==> src/rtl/sr_ff_access_arbiter.sv <==
// sr_ff_access_arbiter
//
// Round-robin arbiter and write sequencer that lets NREQ requesters share
// one clocked SR flip-flop. One requester is granted at a time. The block
// drives S or R for exactly one clock and reads Q back to confirm the write.
// On a mismatch it retries up to MAX_RETRY extra times, then finishes with
// an ack pulse, plus an err pulse if the write never took.
// S and R are never driven high together.
//
// Ports
//   clk    rising-edge clock, shared with the flip-flop
//   rst    synchronous, active-high reset
//   req    per-requester request, held high until its ack
//   op     per-requester operation (1 = set, 0 = clear), stable while req high
//   Q      flip-flop output, used for read-back
//   S, R   registered drive to the flip-flop
//   grant  one-hot owner of the current transaction, zero when idle
//   ack    registered one-cycle completion pulse to the owner
//   err    one-cycle pulse alongside ack when read-back failed after retries
//   busy   high whenever a transaction is in progress
module sr_ff_access_arbiter #(
  parameter int unsigned NREQ      = 4,
  parameter int unsigned MAX_RETRY = 2
) (
  input  logic            clk,
  input  logic            rst,
  input  logic [NREQ-1:0] req,
  input  logic [NREQ-1:0] op,
  input  logic            Q,
  output logic            S,
  output logic            R,
  output logic [NREQ-1:0] grant,
  output logic [NREQ-1:0] ack,
  output logic            err,
  output logic            busy
);

  localparam int unsigned PW          = (NREQ > 1) ? $clog2(NREQ) : 1;
  localparam logic [2:0]  RETRY_LIMIT = 3'(MAX_RETRY);
  localparam logic [PW-1:0] LAST_IDX  = PW'(NREQ - 1);

  typedef enum logic [1:0] {
    IDLE,
    DRIVE,
    CHECK,
    ACK
  } state_t;

  state_t          state, next_state;
  logic [PW-1:0]   ptr, next_ptr;
  logic [PW-1:0]   owner, next_owner;
  logic            target, next_target;
  logic [2:0]      retry, next_retry;

  logic            next_s, next_r;
  logic [NREQ-1:0] next_grant, next_ack;
  logic            next_err, next_busy;

  // Round-robin pick: first requester with req high, scanning upward from
  // ptr with wrap-around.
  logic            found;
  logic [PW-1:0]   pick;
  logic [PW-1:0]   cidx;
  int unsigned     cand;

  always_comb begin
    found = 1'b0;
    pick  = '0;
    cand  = 0;
    cidx  = '0;
    for (int unsigned i = 0; i < NREQ; i++) begin
      cand = 32'(ptr) + i;
      if (cand >= NREQ) begin
        cand = cand - NREQ;
      end
      cidx = PW'(cand);
      if (!found && req[cidx]) begin
        found = 1'b1;
        pick  = cidx;
      end
    end
  end

  // State and registered outputs
  always_ff @(posedge clk) begin
    if (rst) begin
      state  <= IDLE;
      ptr    <= '0;
      owner  <= '0;
      target <= 1'b0;
      retry  <= '0;
      S      <= 1'b0;
      R      <= 1'b0;
      grant  <= '0;
      ack    <= '0;
      err    <= 1'b0;
      busy   <= 1'b0;
    end else begin
      state  <= next_state;
      ptr    <= next_ptr;
      owner  <= next_owner;
      target <= next_target;
      retry  <= next_retry;
      S      <= next_s;
      R      <= next_r;
      grant  <= next_grant;
      ack    <= next_ack;
      err    <= next_err;
      busy   <= next_busy;
    end
  end

  // Next-state and next-output logic. Outputs are computed for the state
  // being entered, so that they line up with that state once registered.
  always_comb begin
    next_state  = state;
    next_ptr    = ptr;
    next_owner  = owner;
    next_target = target;
    next_retry  = retry;
    next_s      = 1'b0;
    next_r      = 1'b0;
    next_grant  = grant;
    next_ack    = '0;
    next_err    = 1'b0;

    unique case (state)
      IDLE: begin
        next_grant = '0;
        if (found) begin
          next_state        = DRIVE;
          next_owner        = pick;
          next_target       = op[pick];
          next_retry        = '0;
          next_s            = op[pick];
          next_r            = ~op[pick];
          next_grant[pick]  = 1'b1;
        end
      end

      DRIVE: begin
        next_state = CHECK;
      end

      CHECK: begin
        if (Q == target) begin
          next_state = ACK;
          next_ack   = grant;
        end else if (retry < RETRY_LIMIT) begin
          next_state = DRIVE;
          next_retry = retry + 3'd1;
          next_s     = target;
          next_r     = ~target;
        end else begin
          next_state = ACK;
          next_ack   = grant;
          next_err   = 1'b1;
        end
      end

      ACK: begin
        next_state = IDLE;
        next_grant = '0;
        next_ptr   = (owner == LAST_IDX) ? '0 : owner + PW'(1);
      end

      default: begin
        next_state = IDLE;
        next_grant = '0;
      end
    endcase

    next_busy = (next_state != IDLE);
  end

endmodule
==> config.mk <==
export PLATFORM = asap7
export DESIGN_NAME = sr_ff_access_arbiter
export DESIGN_NICKNAME = d
export VERILOG_FILES = /design/src/rtl/sr_ff_access_arbiter.sv
export SDC_FILE = /design/constraint.sdc
export NUM_CORES = 1
export LEC_CHECK = 0
export BUFFER_PORTS_ARGS = -buffer_cell BUFx2_ASAP7_75t_R
export CORE_ASPECT_RATIO = 0.8
export CORE_UTILIZATION = 49
export CORNER = BC
export CTS_BUF_LIST = BUFx16f_ASAP7_75t_R
export CTS_CLUSTER_SIZE = 28
export DETAILED_ROUTE_END_ITERATION = 10
export PLACE_DENSITY = 0.76
export RECOVER_POWER = 25
export SYNTH_ARGS = -nofsm -noshare
export SYNTH_HDL_FRONTEND = slang
export SYNTH_SLANG_ARGS = --single-unit
==> constraint.sdc <==
# times in ps, capacitances in fF
create_clock -name clk -period 150 [get_ports clk]
set_input_delay 22.5 -clock clk [delete_from_list [all_inputs] [get_ports clk]]
set_output_delay 22.5 -clock clk [all_outputs]
set_load 1 [all_outputs]
Word-level counts from Yosys, hierarchy flattened. Cells that the tools add are included.

Logic and storage cells: 103. Input port bits: 11. Bits in read-only memories: 0. Register bits: 22. Bits in writable memories: 0. Memories kept: 0. Latch bits: 0.

Bitwise gates (word level): 3. Equal/unequal tests: 8. Multipliers: 0. Reductions and logical operators: 15. Divide/modulo/power cells: 0. Shift-type cells: 0. Magnitude comparators: 11. Add/subtract/negate cells: 9. Mux-type cells: 46.

Operator list (number): $mux W2 (12); $mux W1 (17); $lt A2 B3 Y1 const B (5); $mux W4 (3); $bmux W1 S2 (5); $ge A3 B3 Y1 const B (3); $mux W3 (3); $pmux W2 S4 (1); $pmux W4 S2 (1); $sub A2 B1 Y2 const B (4); $add A2 B2 Y3 const B (2); $eq A2 B2 Y1 const B (3); $ne A2 B2 Y1 const B (3); $pmux W3 S2 (1); $reduce_bool A2 Y1 (3); $logic_and A1 B1 Y1 (4); $pmux W1 S2 (2); $reduce_and A4 Y1 (1); $add A2 B1 Y3 const B (1); $add A3 B1 Y3 const B (1); $ge A2 B3 Y1 const B (1); $logic_not A1 Y1 (3); $lt A3 B2 Y1 const B (1); $not A1 Y1 (3); other kinds (9) (9).

Longest topological paths before layout. Gate-level depths: netlist of run 1.

Depth after elaboration: 20. Depth in mapped cells: 7. Depth with buffers taken out: 6.

Worst setup path after synthesis of run 1. No wires, ideal clock.

Path type: reg2reg. From: reg ptr[0]. To: reg S. Clock period less this slack: 171.3 ps. Path slack: -21.3 ps. Data arrival time: 161.9 ps. Cell stages (with the launch flop): 7. Buffers on the path: 0. Setup time: 9.3 ps. Cells stage by stage: DFFHQNx1 -> NAND2x1 -> AO21x1 -> OA211x2 -> AO21x1 -> OA21x2 -> AO32x1.

Cells in the longest elaborated chain, start to end: 18. Elaborated cells on any way between the ends: 41. Classes of those cells: add/sub (7); order compare (4); mux (24); reduce/logical (6).

RTL lines: from (decl) (line 50) `logic [PW-1:0] ptr, next_ptr;`; from (signal assigned) (line 100) `ptr <= next_ptr;`; branches (longest 16 deep; another with $add A2 B1 Y3); $mux W1 * (line 130) `if (found) begin`; $pmux W1 S2 * (line 127) `unique case (state)`; to (signal assigned) (line 104) `S <= next_s;`; to (decl) (line 30) `output logic S,`.

Every way passes the cells marked *. The select of a mux whose other input is x is not followed. A chain may end at the register's enable or synchronous reset.

Worst setup path after layout of run 1. Same ends and word-level chain as after synthesis.

==> results of run 1 <==
==> worst max path at each step <==
| stage | from | endpoint | slack, ps | cells after the start |
|---|---|---|---|---|
| 2_1_floorplan | ptr[0]$_SDFFE_PP0P_ | S$_SDFF_PP0_ | -19 | 6 |
| 3_3_place_gp | ptr[0]$_SDFFE_PP0P_ | S$_SDFF_PP0_ | -20 | 6 |
| 3_5_place_dp | ptr[0]$_SDFFE_PP0P_ | S$_SDFF_PP0_ | -26 | 6 |
| 4_1_cts | ptr[0]$_SDFFE_PP0P_ | S$_SDFF_PP0_ | -20 | 6 |
| 5_1_grt | ptr[0]$_SDFFE_PP0P_ | S$_SDFF_PP0_ | -23 | 6 |
| 6_report | ptr[0]$_SDFFE_PP0P_ | S$_SDFF_PP0_ | -21 | 6 |
==> layout make-up <==
cell class	instances	area, sq um	share of cell area, %
tap	34	0.9914	5.109
timing repair buffer	37	2.945	15.18
multi-input combinational	62	6.896	35.54
clock inverter	1	0.05832	0.3005
clock buffer	3	0.9623	4.959
sequential	22	6.430	33.13
inverter	25	1.123	5.785
==> cells in the mapped netlist <==
library cell / number
BUFx2: 3
OR4x1: 1
OR3x1: 1
INVx2: 1
AO211x2: 1
AO21x1: 6
OA211x2: 11
XNOR2x2: 1
NAND3x1: 1
AND3x1: 4
AOI21x1: 2
NAND2x1: 8
AO33x2: 3
OR2x2: 2
AND2x2: 1
AO32x1: 3
OA21x2: 2
OA22x2: 1
INVx1: 24
OAI21x1: 2
OR4x2: 1
AOI211x1: 1
DFFHQNx1: 22
XOR2x2: 2
AND5x1: 1
NOR2x1: 6
OAI22x1: 1
==> layer usage <==
metal	routed length (um)	share of wire (%)	GRT usage, %	up-vias
M3	130	49	13.17	71
M7	0	0	0	-
M2	102	38	12.59	597
M6	0	0	0	0
M1	-	-	-	459
M4	27	10	3.228	14
M5	5	1.9	1.077	0
==> power groups by stage <==
| stage | Sequential, mW | Combinational (mW) | Clock [mW] |
|---|---|---|---|
| after floorplan | 0.260 | 0.0876 | 0 |
| after global placement | 0.263 | 0.127 | 0 |
| after detailed placement | 0.263 | 0.129 | 0 |
| after CTS | 0.259 | 0.129 | 0.271 |
| after global routing | 0.260 | 0.137 | 0.276 |
| final | 0.259 | 0.132 | 0.270 |
==> timing repair <==
| item | 4_1_cts | 5_1_grt |
|---|---|---|
| gates resized for setup | 1 | 2 |
| setup endpoints to repair | 8 | 11 |
| pin swaps | 3 | 2 |
| setup buffers | 0 | 1 |
==> stage by stage <==
step / worst slack, ps / instances / setup TNS, ps
floorplan: -18.78 / 112 / -44.85
global placement: -19.99 / 179 / -112.6
detailed placement: -26.25 / 179 / -133.0
CTS: -19.63 / 183 / -59.06
global route: -22.75 / 184 / -72.91
finish: -21.10 / 184 / -63.28
==> cells in the final DEF (no fill, tap or decap), drive strengths merged <==
cell type,netlist,routed
INV,25,26
OAI22,1,1
AO33,3,3
BUF,3,40
OA211,11,11
NAND2,8,8
OA22,1,1
AND5,1,1
NOR2,6,6
AND3,4,4
OAI21,2,2
AOI211,1,1
AOI21,2,2
XNOR2,1,1
AO21,6,6
AO32,3,3
OA21,2,2
AND2,1,1
OR4,2,2
DFFHQN,22,22
OR3,1,1
AO211,1,1
OR2,2,2
XOR2,2,2
NAND3,1,1
==> flip-flops by register name, indices dropped and copies added (netlist names), 2 cells and up <==
signal  cells
ptr         2
state       2
retry       3
ack         4
grant       4
owner       2
==> logic make-up (layout without fill, tap and decap cells) <==
group / count (synthesis) / in the layout / share of synthesized area [%]
compound gates: 33 / 33 / 27.15
buf+inv: 28 / 66 / 9.082
simple gates: 26 / 26 / 16.57
flops: 22 / 22 / 43.91
xor+xnor: 3 / 3 / 3.293
==> flow_summary.toml, run 1 <==
[sta]
max_slew_margin_pct = 79.71
setup_slack_ps = -21.10
finalSetupViolCount = 4
whs_ps = 7.515
finalHoldViolCount = 0
period_share_pct = 114.1
rsz0062_at_grt = "yes"
slew_viol_final = 0
final.min_clock_period_ps = 171.1
fin_skew_ps = 1.226
fmax_mhz = 5845
tightestPinTransition_ps = 64.94

[job]
maxCapViolCount = 0

[worst_setup_path]
cp.buffers_inverters = 0
required_ps = 170
r2r_slack_ps = -21
crit_chain = "NAND2x1, AO21x2, OA211x2, AO211x2, OA21x2, AO32x1"
cpPeakStageDelay_ps = 45
cp-start-kind = "register"
rr_startpoint = "ptr[0]$_SDFFE_PP0P_"
end_kind = "register"
crit_type = "register to register"
rr_endpoint = "S$_SDFF_PP0_"
arrival_ps = 191
ff2ff_path_depth = 6
slowest_stage = "DFFHQNx1"
cp_top_family = "compound AO/OA/AOI/OAI gates"
crit_path_max_fanout = 4

[cells_and_area]
nets = 162
stdcell_area_sq_um = 19.41
drive_gt1_share_pct = 47.33
area_growth_pct = 32.84
fillerInstances = 148
final_core_util_pct = 69.91
diodes = 0

[cts]
clkLatencyLatePin_ps = 28
cts_tree = "built"
root_buffer = "BUFx16f"
cts_sinks = 22
path_clk_slew_ps = 8
hold_buffers = 0
cts-htree-levels = 1
cts_buffer_depth = 2
cts_buffers = 3

[power_and_ir_drop]
p_leak_nw = 12.15
ir_drop_mv = 9.221
power.switching_mw = 0.1570
total_power_mw = 0.6613
p_sw_share_pct = 23.75
comb_power_share_pct = 20.0
p_seq_share_pct = 39.1
intPower_mw = 0.5043
clock_power_share_pct = 40.8
p_per_area_nw_per_um2 = 34080

[synth]
synth_nets = 123
ys_seq_area_share_pct = 43.91
yosysTopAreaCell = "DFFHQNx1"
synth_area_sq_um = 14.61
netlist-cell-type-count = 27
syn_area_per_cell_sq_um = 0.1304
synth-seq-cells = 22
netlist.area_leader.share_pct = 43.91
yosys-top-cells-area = "DFFHQNx1 44%, OA211x2 8.8%, INVx1 7.2%"
synth_cells = 112
ys_warn_count = 1

[placement]
hpwl_um = 207.9
postPlaceCellArea_sq_um = 18.24
portBuffers = 22
place_congestion = 0.4792

[worst_hold_path]
hold_depth = 2
holdCritStartpoint = "rst"
hold_path.class = "input port to register"
worst_hold_path.endpoint = "retry[0]$_SDFFE_PP0P_"

[drt]
viasPerCell = 6.201
ant_nets = 0
detail_route.drc_violations = 0
wl_um = 266
drt-initial-drc-count = 41
wl_per_cell_um = 1.446
via_count = 1141
first_pass_iters = 2

[global_route]
grt_pass1_wl_um = 454
overflow = 0
track_usage_pct = 6.199
grt_max_degree = 15
grt_pass1_vias = 1107

[floorplanning]
die_h_um = 6.883
io_pins = 23
core-area_sq_um = 27.76
die_w_um = 8.104
die_area_sq_um = 55.78
start_util_pct = 52.63
fp-row-count = 17

[outcome]
violations = "negative setup slack"
status = "finished, violations left"
Power figures use the tool's default switching activity.
==> run 2: changes to the inputs <==
--- a/config.mk
+++ b/config.mk
@@ -6,13 +6,15 @@
 export NUM_CORES = 1
 export LEC_CHECK = 0
 export BUFFER_PORTS_ARGS = -buffer_cell BUFx2_ASAP7_75t_R
-export CORE_ASPECT_RATIO = 0.8
-export CORE_UTILIZATION = 49
+export CELL_PAD_IN_SITES_DETAIL_PLACEMENT = 2
+export CELL_PAD_IN_SITES_GLOBAL_PLACEMENT = 2
+export CORE_ASPECT_RATIO = 0.7
+export CORE_UTILIZATION = 31
 export CORNER = BC
 export CTS_BUF_LIST = BUFx16f_ASAP7_75t_R
 export CTS_CLUSTER_SIZE = 28
 export DETAILED_ROUTE_END_ITERATION = 10
-export PLACE_DENSITY = 0.76
+export PLACE_DENSITY_LB_ADDON = 0.1
 export RECOVER_POWER = 25
 export SYNTH_ARGS = -nofsm -noshare
 export SYNTH_HDL_FRONTEND = slang
==> flow_summary.toml, run 2 (synthesis results as in run 1) <==
[sta]
setup_slack_ps = -22.62
finalHoldViolCount = 0
slew_viol_final = 0
final.min_clock_period_ps = 172.6
rsz0062_at_grt = "yes"
tightestPinTransition_ps = 43.00
max_slew_margin_pct = 86.56
finalSetupViolCount = 7
fin_skew_ps = 1.582
period_share_pct = 115.1
fmax_mhz = 5793

[cells_and_area]
final_cell_mix = "23 x INVx1, 22 x BUFx2, 21 x DFFHQNx1, 20 x BUFx3, 11 x OA211x2"
layout.area.seq_sq_um = 6.430
reg_top3 = "ack: 4 flops, grant: 4 flops, retry: 3 flops"
stdcell_area_sq_um = 20.15
layoutNonFillerInstCount = 196
final_core_util_pct = 45.76
area_growth_pct = 37.93
diodes = 0
fillerInstances = 305
drive_gt1_share_pct = 49.36
final_common_cell = "INVx1"
nets = 168
multi_input_area_sq_um = 6.896

[global_route]
grt-busiest-layer = "M2"
grt_pass1_wl_um = 531
overflow = 0
track_usage_pct = 5.530
m3_usage_pct = 11.32
grtUsagem4_pct = 2.703
grt_pass1_vias = 1160
grt_max_degree = 14
use_m2_pct = 11.57

[drt]
via_count = 1136
first_pass_iters = 2
wl_per_cell_um = 1.714
wl_um = 336
ant_nets = 0
detail_route.drc_violations = 0
drt-initial-drc-count = 22
viasPerCell = 5.796

[power_and_ir_drop]
total_power_mw = 0.6728
ir_drop_mv = 11.81
p_per_area_nw_per_um2 = 33390
p_leak_nw = 12.69

[worst_hold_path]
hold_path.class = "input port to register"
worst_hold_path.endpoint = "retry[0]$_SDFFE_PP0P_"
hold_depth = 2
holdCritStartpoint = "rst"

[outcome]
status = "finished, violations left"
violations = "negative setup slack"

[floorplanning]
die_area_sq_um = 79.03
die_h_um = 7.744
core-area_sq_um = 44.03
fp-row-count = 20
start_util_pct = 33.18
die_w_um = 10.21
io_pins = 23

[cts]
clkLatencyLatePin_ps = 29
cts_buffers = 3
cts_sinks = 22
cts-htree-levels = 1
root_buffer = "BUFx16f"
cts_tree = "built"
path_clk_slew_ps = 9
cts_buffer_depth = 2

[placement]
portBuffers = 22
place_ws_ps = -26.23
hpwl_um = 279.3
place_congestion = 0.4875
dpl.cell_count = 190
postPlaceCellArea_sq_um = 18.91

[worst_setup_path]
crit_path_max_fanout = 4
crit_type = "register to register"
rr_startpoint = "ptr[0]$_SDFFE_PP0P_"
ff2ff_path_depth = 6
arrival_ps = 197
end_kind = "register"
cp-start-kind = "register"
rr_endpoint = "S$_SDFF_PP0_"
required_ps = 175
r2r_slack_ps = -23

[job]
maxCapViolCount = 0
-- run 2: cell types whose count changed in the layout (fill, tap and decap cells not counted) --
cell	before	now
BUFx3	14	20
BUFx4f	1	0
BUFx6f	0	1
INVx2	3	2
INVx3	0	1
-- run 2: final cells by class --
cell class,instances,share of cell area (%)
clock buffer,3,4.776
timing repair buffer,43,17.37
sequential,22,31.91
multi-input combinational,62,34.23
inverter,25,5.572
tap,40,5.789
clock inverter,1,0.3618
-- run 2: metrics by stage --
stage / hold WS, ps / TNS (ps)
6_report: 7.286 / -90.92
5_1_grt: 8.566 / -108.4
4_1_cts: 7.390 / -63.29
3_5_place_dp: 36.77 / -134.3
3_3_place_gp: 36.20 / -110.0
2_1_floorplan: 17.76 / -44.85
-- run 2: critical path, cell delays in order (launching register included) --
cell and delay (ps):
DFFHQNx1 47, NAND2x1 10, AO21x2 22, OA211x2 27
AO21x1 20, OA21x2 19, AO32x1 23
-- run 2: where the power goes --
part	total [mW]	leakage [nW]	internal, mW	switching [mW]
combinational	0.140	8.04	0.0783	0.0619
sequential	0.259	3.62	0.246	0.0130
clock	0.274	1.03	0.186	0.0877
total	0.673	12.7	0.510	0.163
-- run 2: repair_timing --
| item | CTS | global route |
|---|---|---|
| endpoints found under the hold margin | 0 | 0 |
| hold buffers | 0 | 0 |
| gates cloned | 0 | 0 |
| setup buffers | 1 | 1 |
| pin swaps | 3 | 3 |
| gates resized for setup | 1 | 1 |
| setup endpoints to repair | 7 | 12 |
-- run 2: how the worst max path moves through the flow --
stage,start,to,slack (ps)
final,ptr[0]$_SDFFE_PP0P_,S$_SDFF_PP0_,-23
after global routing,ptr[0]$_SDFFE_PP0P_,S$_SDFF_PP0_,-26
after CTS,ptr[0]$_SDFFE_PP0P_,S$_SDFF_PP0_,-20
after detailed placement,ptr[0]$_SDFFE_PP0P_,S$_SDFF_PP0_,-26
after global placement,ptr[0]$_SDFFE_PP0P_,S$_SDFF_PP0_,-20
after floorplan,ptr[0]$_SDFFE_PP0P_,S$_SDFF_PP0_,-19
-- run 2: per-layer routing --
metal  part of all wire, %  vias to the layer above  routed length, um
M1                       -                      471                  -
M2                      42                      607                141
M6                       0                        0                  0
M3                      47                       44                157
M4                     8.0                       14                 27
M7                       0                        -                  0
M5                     2.7                        0                  9
==> run 3: changes to the inputs <==
--- a/config.mk
+++ b/config.mk
@@ -5,11 +5,12 @@
 export SDC_FILE = /design/constraint.sdc
 export NUM_CORES = 1
 export LEC_CHECK = 0
+export ABC_AREA = 1
 export BUFFER_PORTS_ARGS = -buffer_cell BUFx2_ASAP7_75t_R
 export CELL_PAD_IN_SITES_DETAIL_PLACEMENT = 2
 export CELL_PAD_IN_SITES_GLOBAL_PLACEMENT = 2
 export CORE_ASPECT_RATIO = 0.7
-export CORE_UTILIZATION = 31
+export CORE_UTILIZATION = 32
 export CORNER = BC
 export CTS_BUF_LIST = BUFx16f_ASAP7_75t_R
 export CTS_CLUSTER_SIZE = 28
==> flow_summary.toml, run 3 <==
[synth]
ys_warn_count = 1
netlist-cell-type-count = 25
synthArstFlopShare_pct = 0
yosysTopAreaCell = "DFFHQNx1"
synth_most_common_cell = "INVx1"
ys_seq_area_share_pct = 31.27
yosys-top-cells-area = "DFFHQNx1 31%, NOR2x1 12%, NAND2x1 9.4%"
syn_area_per_cell_sq_um = 0.1127
synth_flop_cell = "DFFHQNx1"
netlist.area_leader.share_pct = 31.27
synth_area_sq_um = 20.51
synth.top_cells.by_count = "39 x INVx1, 28 x NOR2x1, 22 x DFFHQNx1, 22 x NAND2x1, 13 x OAI21x1"
synth-seq-cells = 22
synth_nets = 193
synth_cells = 182

[cells_and_area]
fillerInstances = 433
diodes = 0
final_common_cell = "INVx1"
reg_top3 = "ack: 4 flops, grant: 4 flops, retry: 3 flops"
final_core_util_pct = 46.02
area_growth_pct = 38.17
drive_gt1_share_pct = 41.32
final_cell_mix = "38 x INVx1, 32 x BUFx3, 22 x BUFx2"
nets = 254

[power_and_ir_drop]
ir_drop_mv = 8.924
p_seq_share_pct = 29.7
clock_power_share_pct = 27.9
comb_power_share_pct = 42.4
intPower_mw = 0.6531
power.switching_mw = 0.3192
p_per_area_nw_per_um2 = 34310
p_sw_share_pct = 32.83
total_power_mw = 0.9724
p_leak_nw = 19.28

[drt]
viasPerCell = 5.417
via_count = 1571
wl_um = 458
ant_nets = 0
detail_route.drc_violations = 0
first_pass_iters = 3
drt-initial-drc-count = 17
wl_per_cell_um = 1.579

[sta]
slew_viol_final = 0
rsz0062_at_grt = "yes"
whs_ps = 17.68
finalHoldViolCount = 0
tightestPinTransition_ps = 47.41
max_slew_margin_pct = 85.19
finalSetupViolCount = 14
period_share_pct = 155.1
fin_tns_setup_ps = -941.4
fmax_mhz = 4297
final.min_clock_period_ps = 232.7
setup_slack_ps = -82.72
fin_skew_ps = 2.029

[outcome]
violations = "negative setup slack"
status = "finished, violations left"

[cts]
clkLatencyLatePin_ps = 29
hold_buffers = 0
cts-htree-levels = 1
cts_sinks = 22
cts_tree = "built"
cts_buffers = 3
root_buffer = "BUFx16f"
path_clk_slew_ps = 10
cts_buffer_depth = 2

[placement]
hpwl_um = 420.7
place_ws_ps = -87.53
place_congestion = 0.5624
portBuffers = 22

[worst_setup_path]
crit_type = "register to register"
cp-start-kind = "register"
required_ps = 169
crit_path_max_fanout = 8
end_kind = "register"
arrival_ps = 252

[global_route]
overflow = 0
grt-busiest-layer = "M2"
grtUsagem4_pct = 1.900
track_usage_pct = 6.046
grt_pass1_vias = 1667
grt_pass1_wl_um = 792
m3_usage_pct = 11.80
use_m2_pct = 14.41
grt_max_degree = 13

[floorplanning]
core-area_sq_um = 61.59
start_util_pct = 33.31
die_h_um = 8.698
io_pins = 23
die_w_um = 11.57
fp-row-count = 24
die_area_sq_um = 100.6

[job]
maxCapViolCount = 0

[worst_hold_path]
hold_path.class = "input port to register"
[run 3: path summary, 6_finish.rpt]
path / slack, ps / end / from / cells after the start
max: -83 / grant[0]$_SDFFE_PP0P_ / ptr[0]$_SDFFE_PP0P_ / 9
min: 18 / grant[2]$_SDFFE_PP0P_ / rst / 3
max reg2reg: -83 / grant[0]$_SDFFE_PP0P_ / ptr[0]$_SDFFE_PP0P_ / 9
min reg2reg: 35 / grant[2]$_SDFFE_PP0P_ / grant[2]$_SDFFE_PP0P_ / 1
[run 3: kinds of logic (layout without fill, tap and decap cells)]
group / after synthesis / in the layout / share of synthesized area, %
AOI/OAI and AO/OA: 37 / 37 / 20.40
xor gates and xnor gates: 4 / 4 / 3.198
buffers and inverters: 44 / 104 / 10.31
DFF: 22 / 22 / 31.27
and+or+nand+nor: 75 / 75 / 34.83
[run 3: power by group through the flow]
| stage | clock network (mW) | registers (mW) | logic [mW] |
|---|---|---|---|
| CTS | 0.274 | 0.290 | 0.418 |
| detailed placement | 0 | 0.295 | 0.403 |
| floorplan | 0 | 0.293 | 0.268 |
| global route | 0.280 | 0.290 | 0.434 |
| finish | 0.271 | 0.289 | 0.412 |
| global placement | 0 | 0.293 | 0.396 |
[run 3: metal layers]
| layer | part of all wire (%) | routed length, um |
|---|---|---|
| M4 | 4.6 | 21 |
| M7 | 0 | 0 |
| M2 | 47 | 214 |
| M3 | 47 | 213 |
| M5 | 1.7 | 8 |
| M6 | 0 | 0 |
[run 3: layout make-up]
class,count,area (sq um),share of cell area [%]
clock buffers,3,0.9623,3.395
multi-input cells,116,12.51,44.14
flip-flops and latches,22,6.430,22.69
inverters,41,1.852,6.533
clock inverters,1,0.05832,0.2058
well taps,48,1.400,4.938
repair buffers,59,5.132,18.11
[run 3: stage by stage]
step	std cells	instance area, sq um
4_1_cts	290	28.34
3_5_place_dp	284	26.89
5_1_grt	290	28.34
3_3_place_gp	284	26.89
2_1_floorplan	182	20.88
6_report	290	28.34
[run 3: timing repair]
action | 4_1_cts | 5_1_grt
setup endpoints to repair | 14 | 14
pin swaps | 13 | 5
setup buffers | 2 | 0
hold endpoints to repair | 0 | 0
resized for setup | 7 | 0
[run 3: critical path, cell delays in order, from the launching register on]
cell and delay, ps:
DFFHQNx2 47, BUFx6f 20, XOR2x1 27, OAI21x1 19
NAND2x2 13, NOR2x1 11, OAI21x1 26, BUFx3 22
AND2x2 14, AO32x1 17
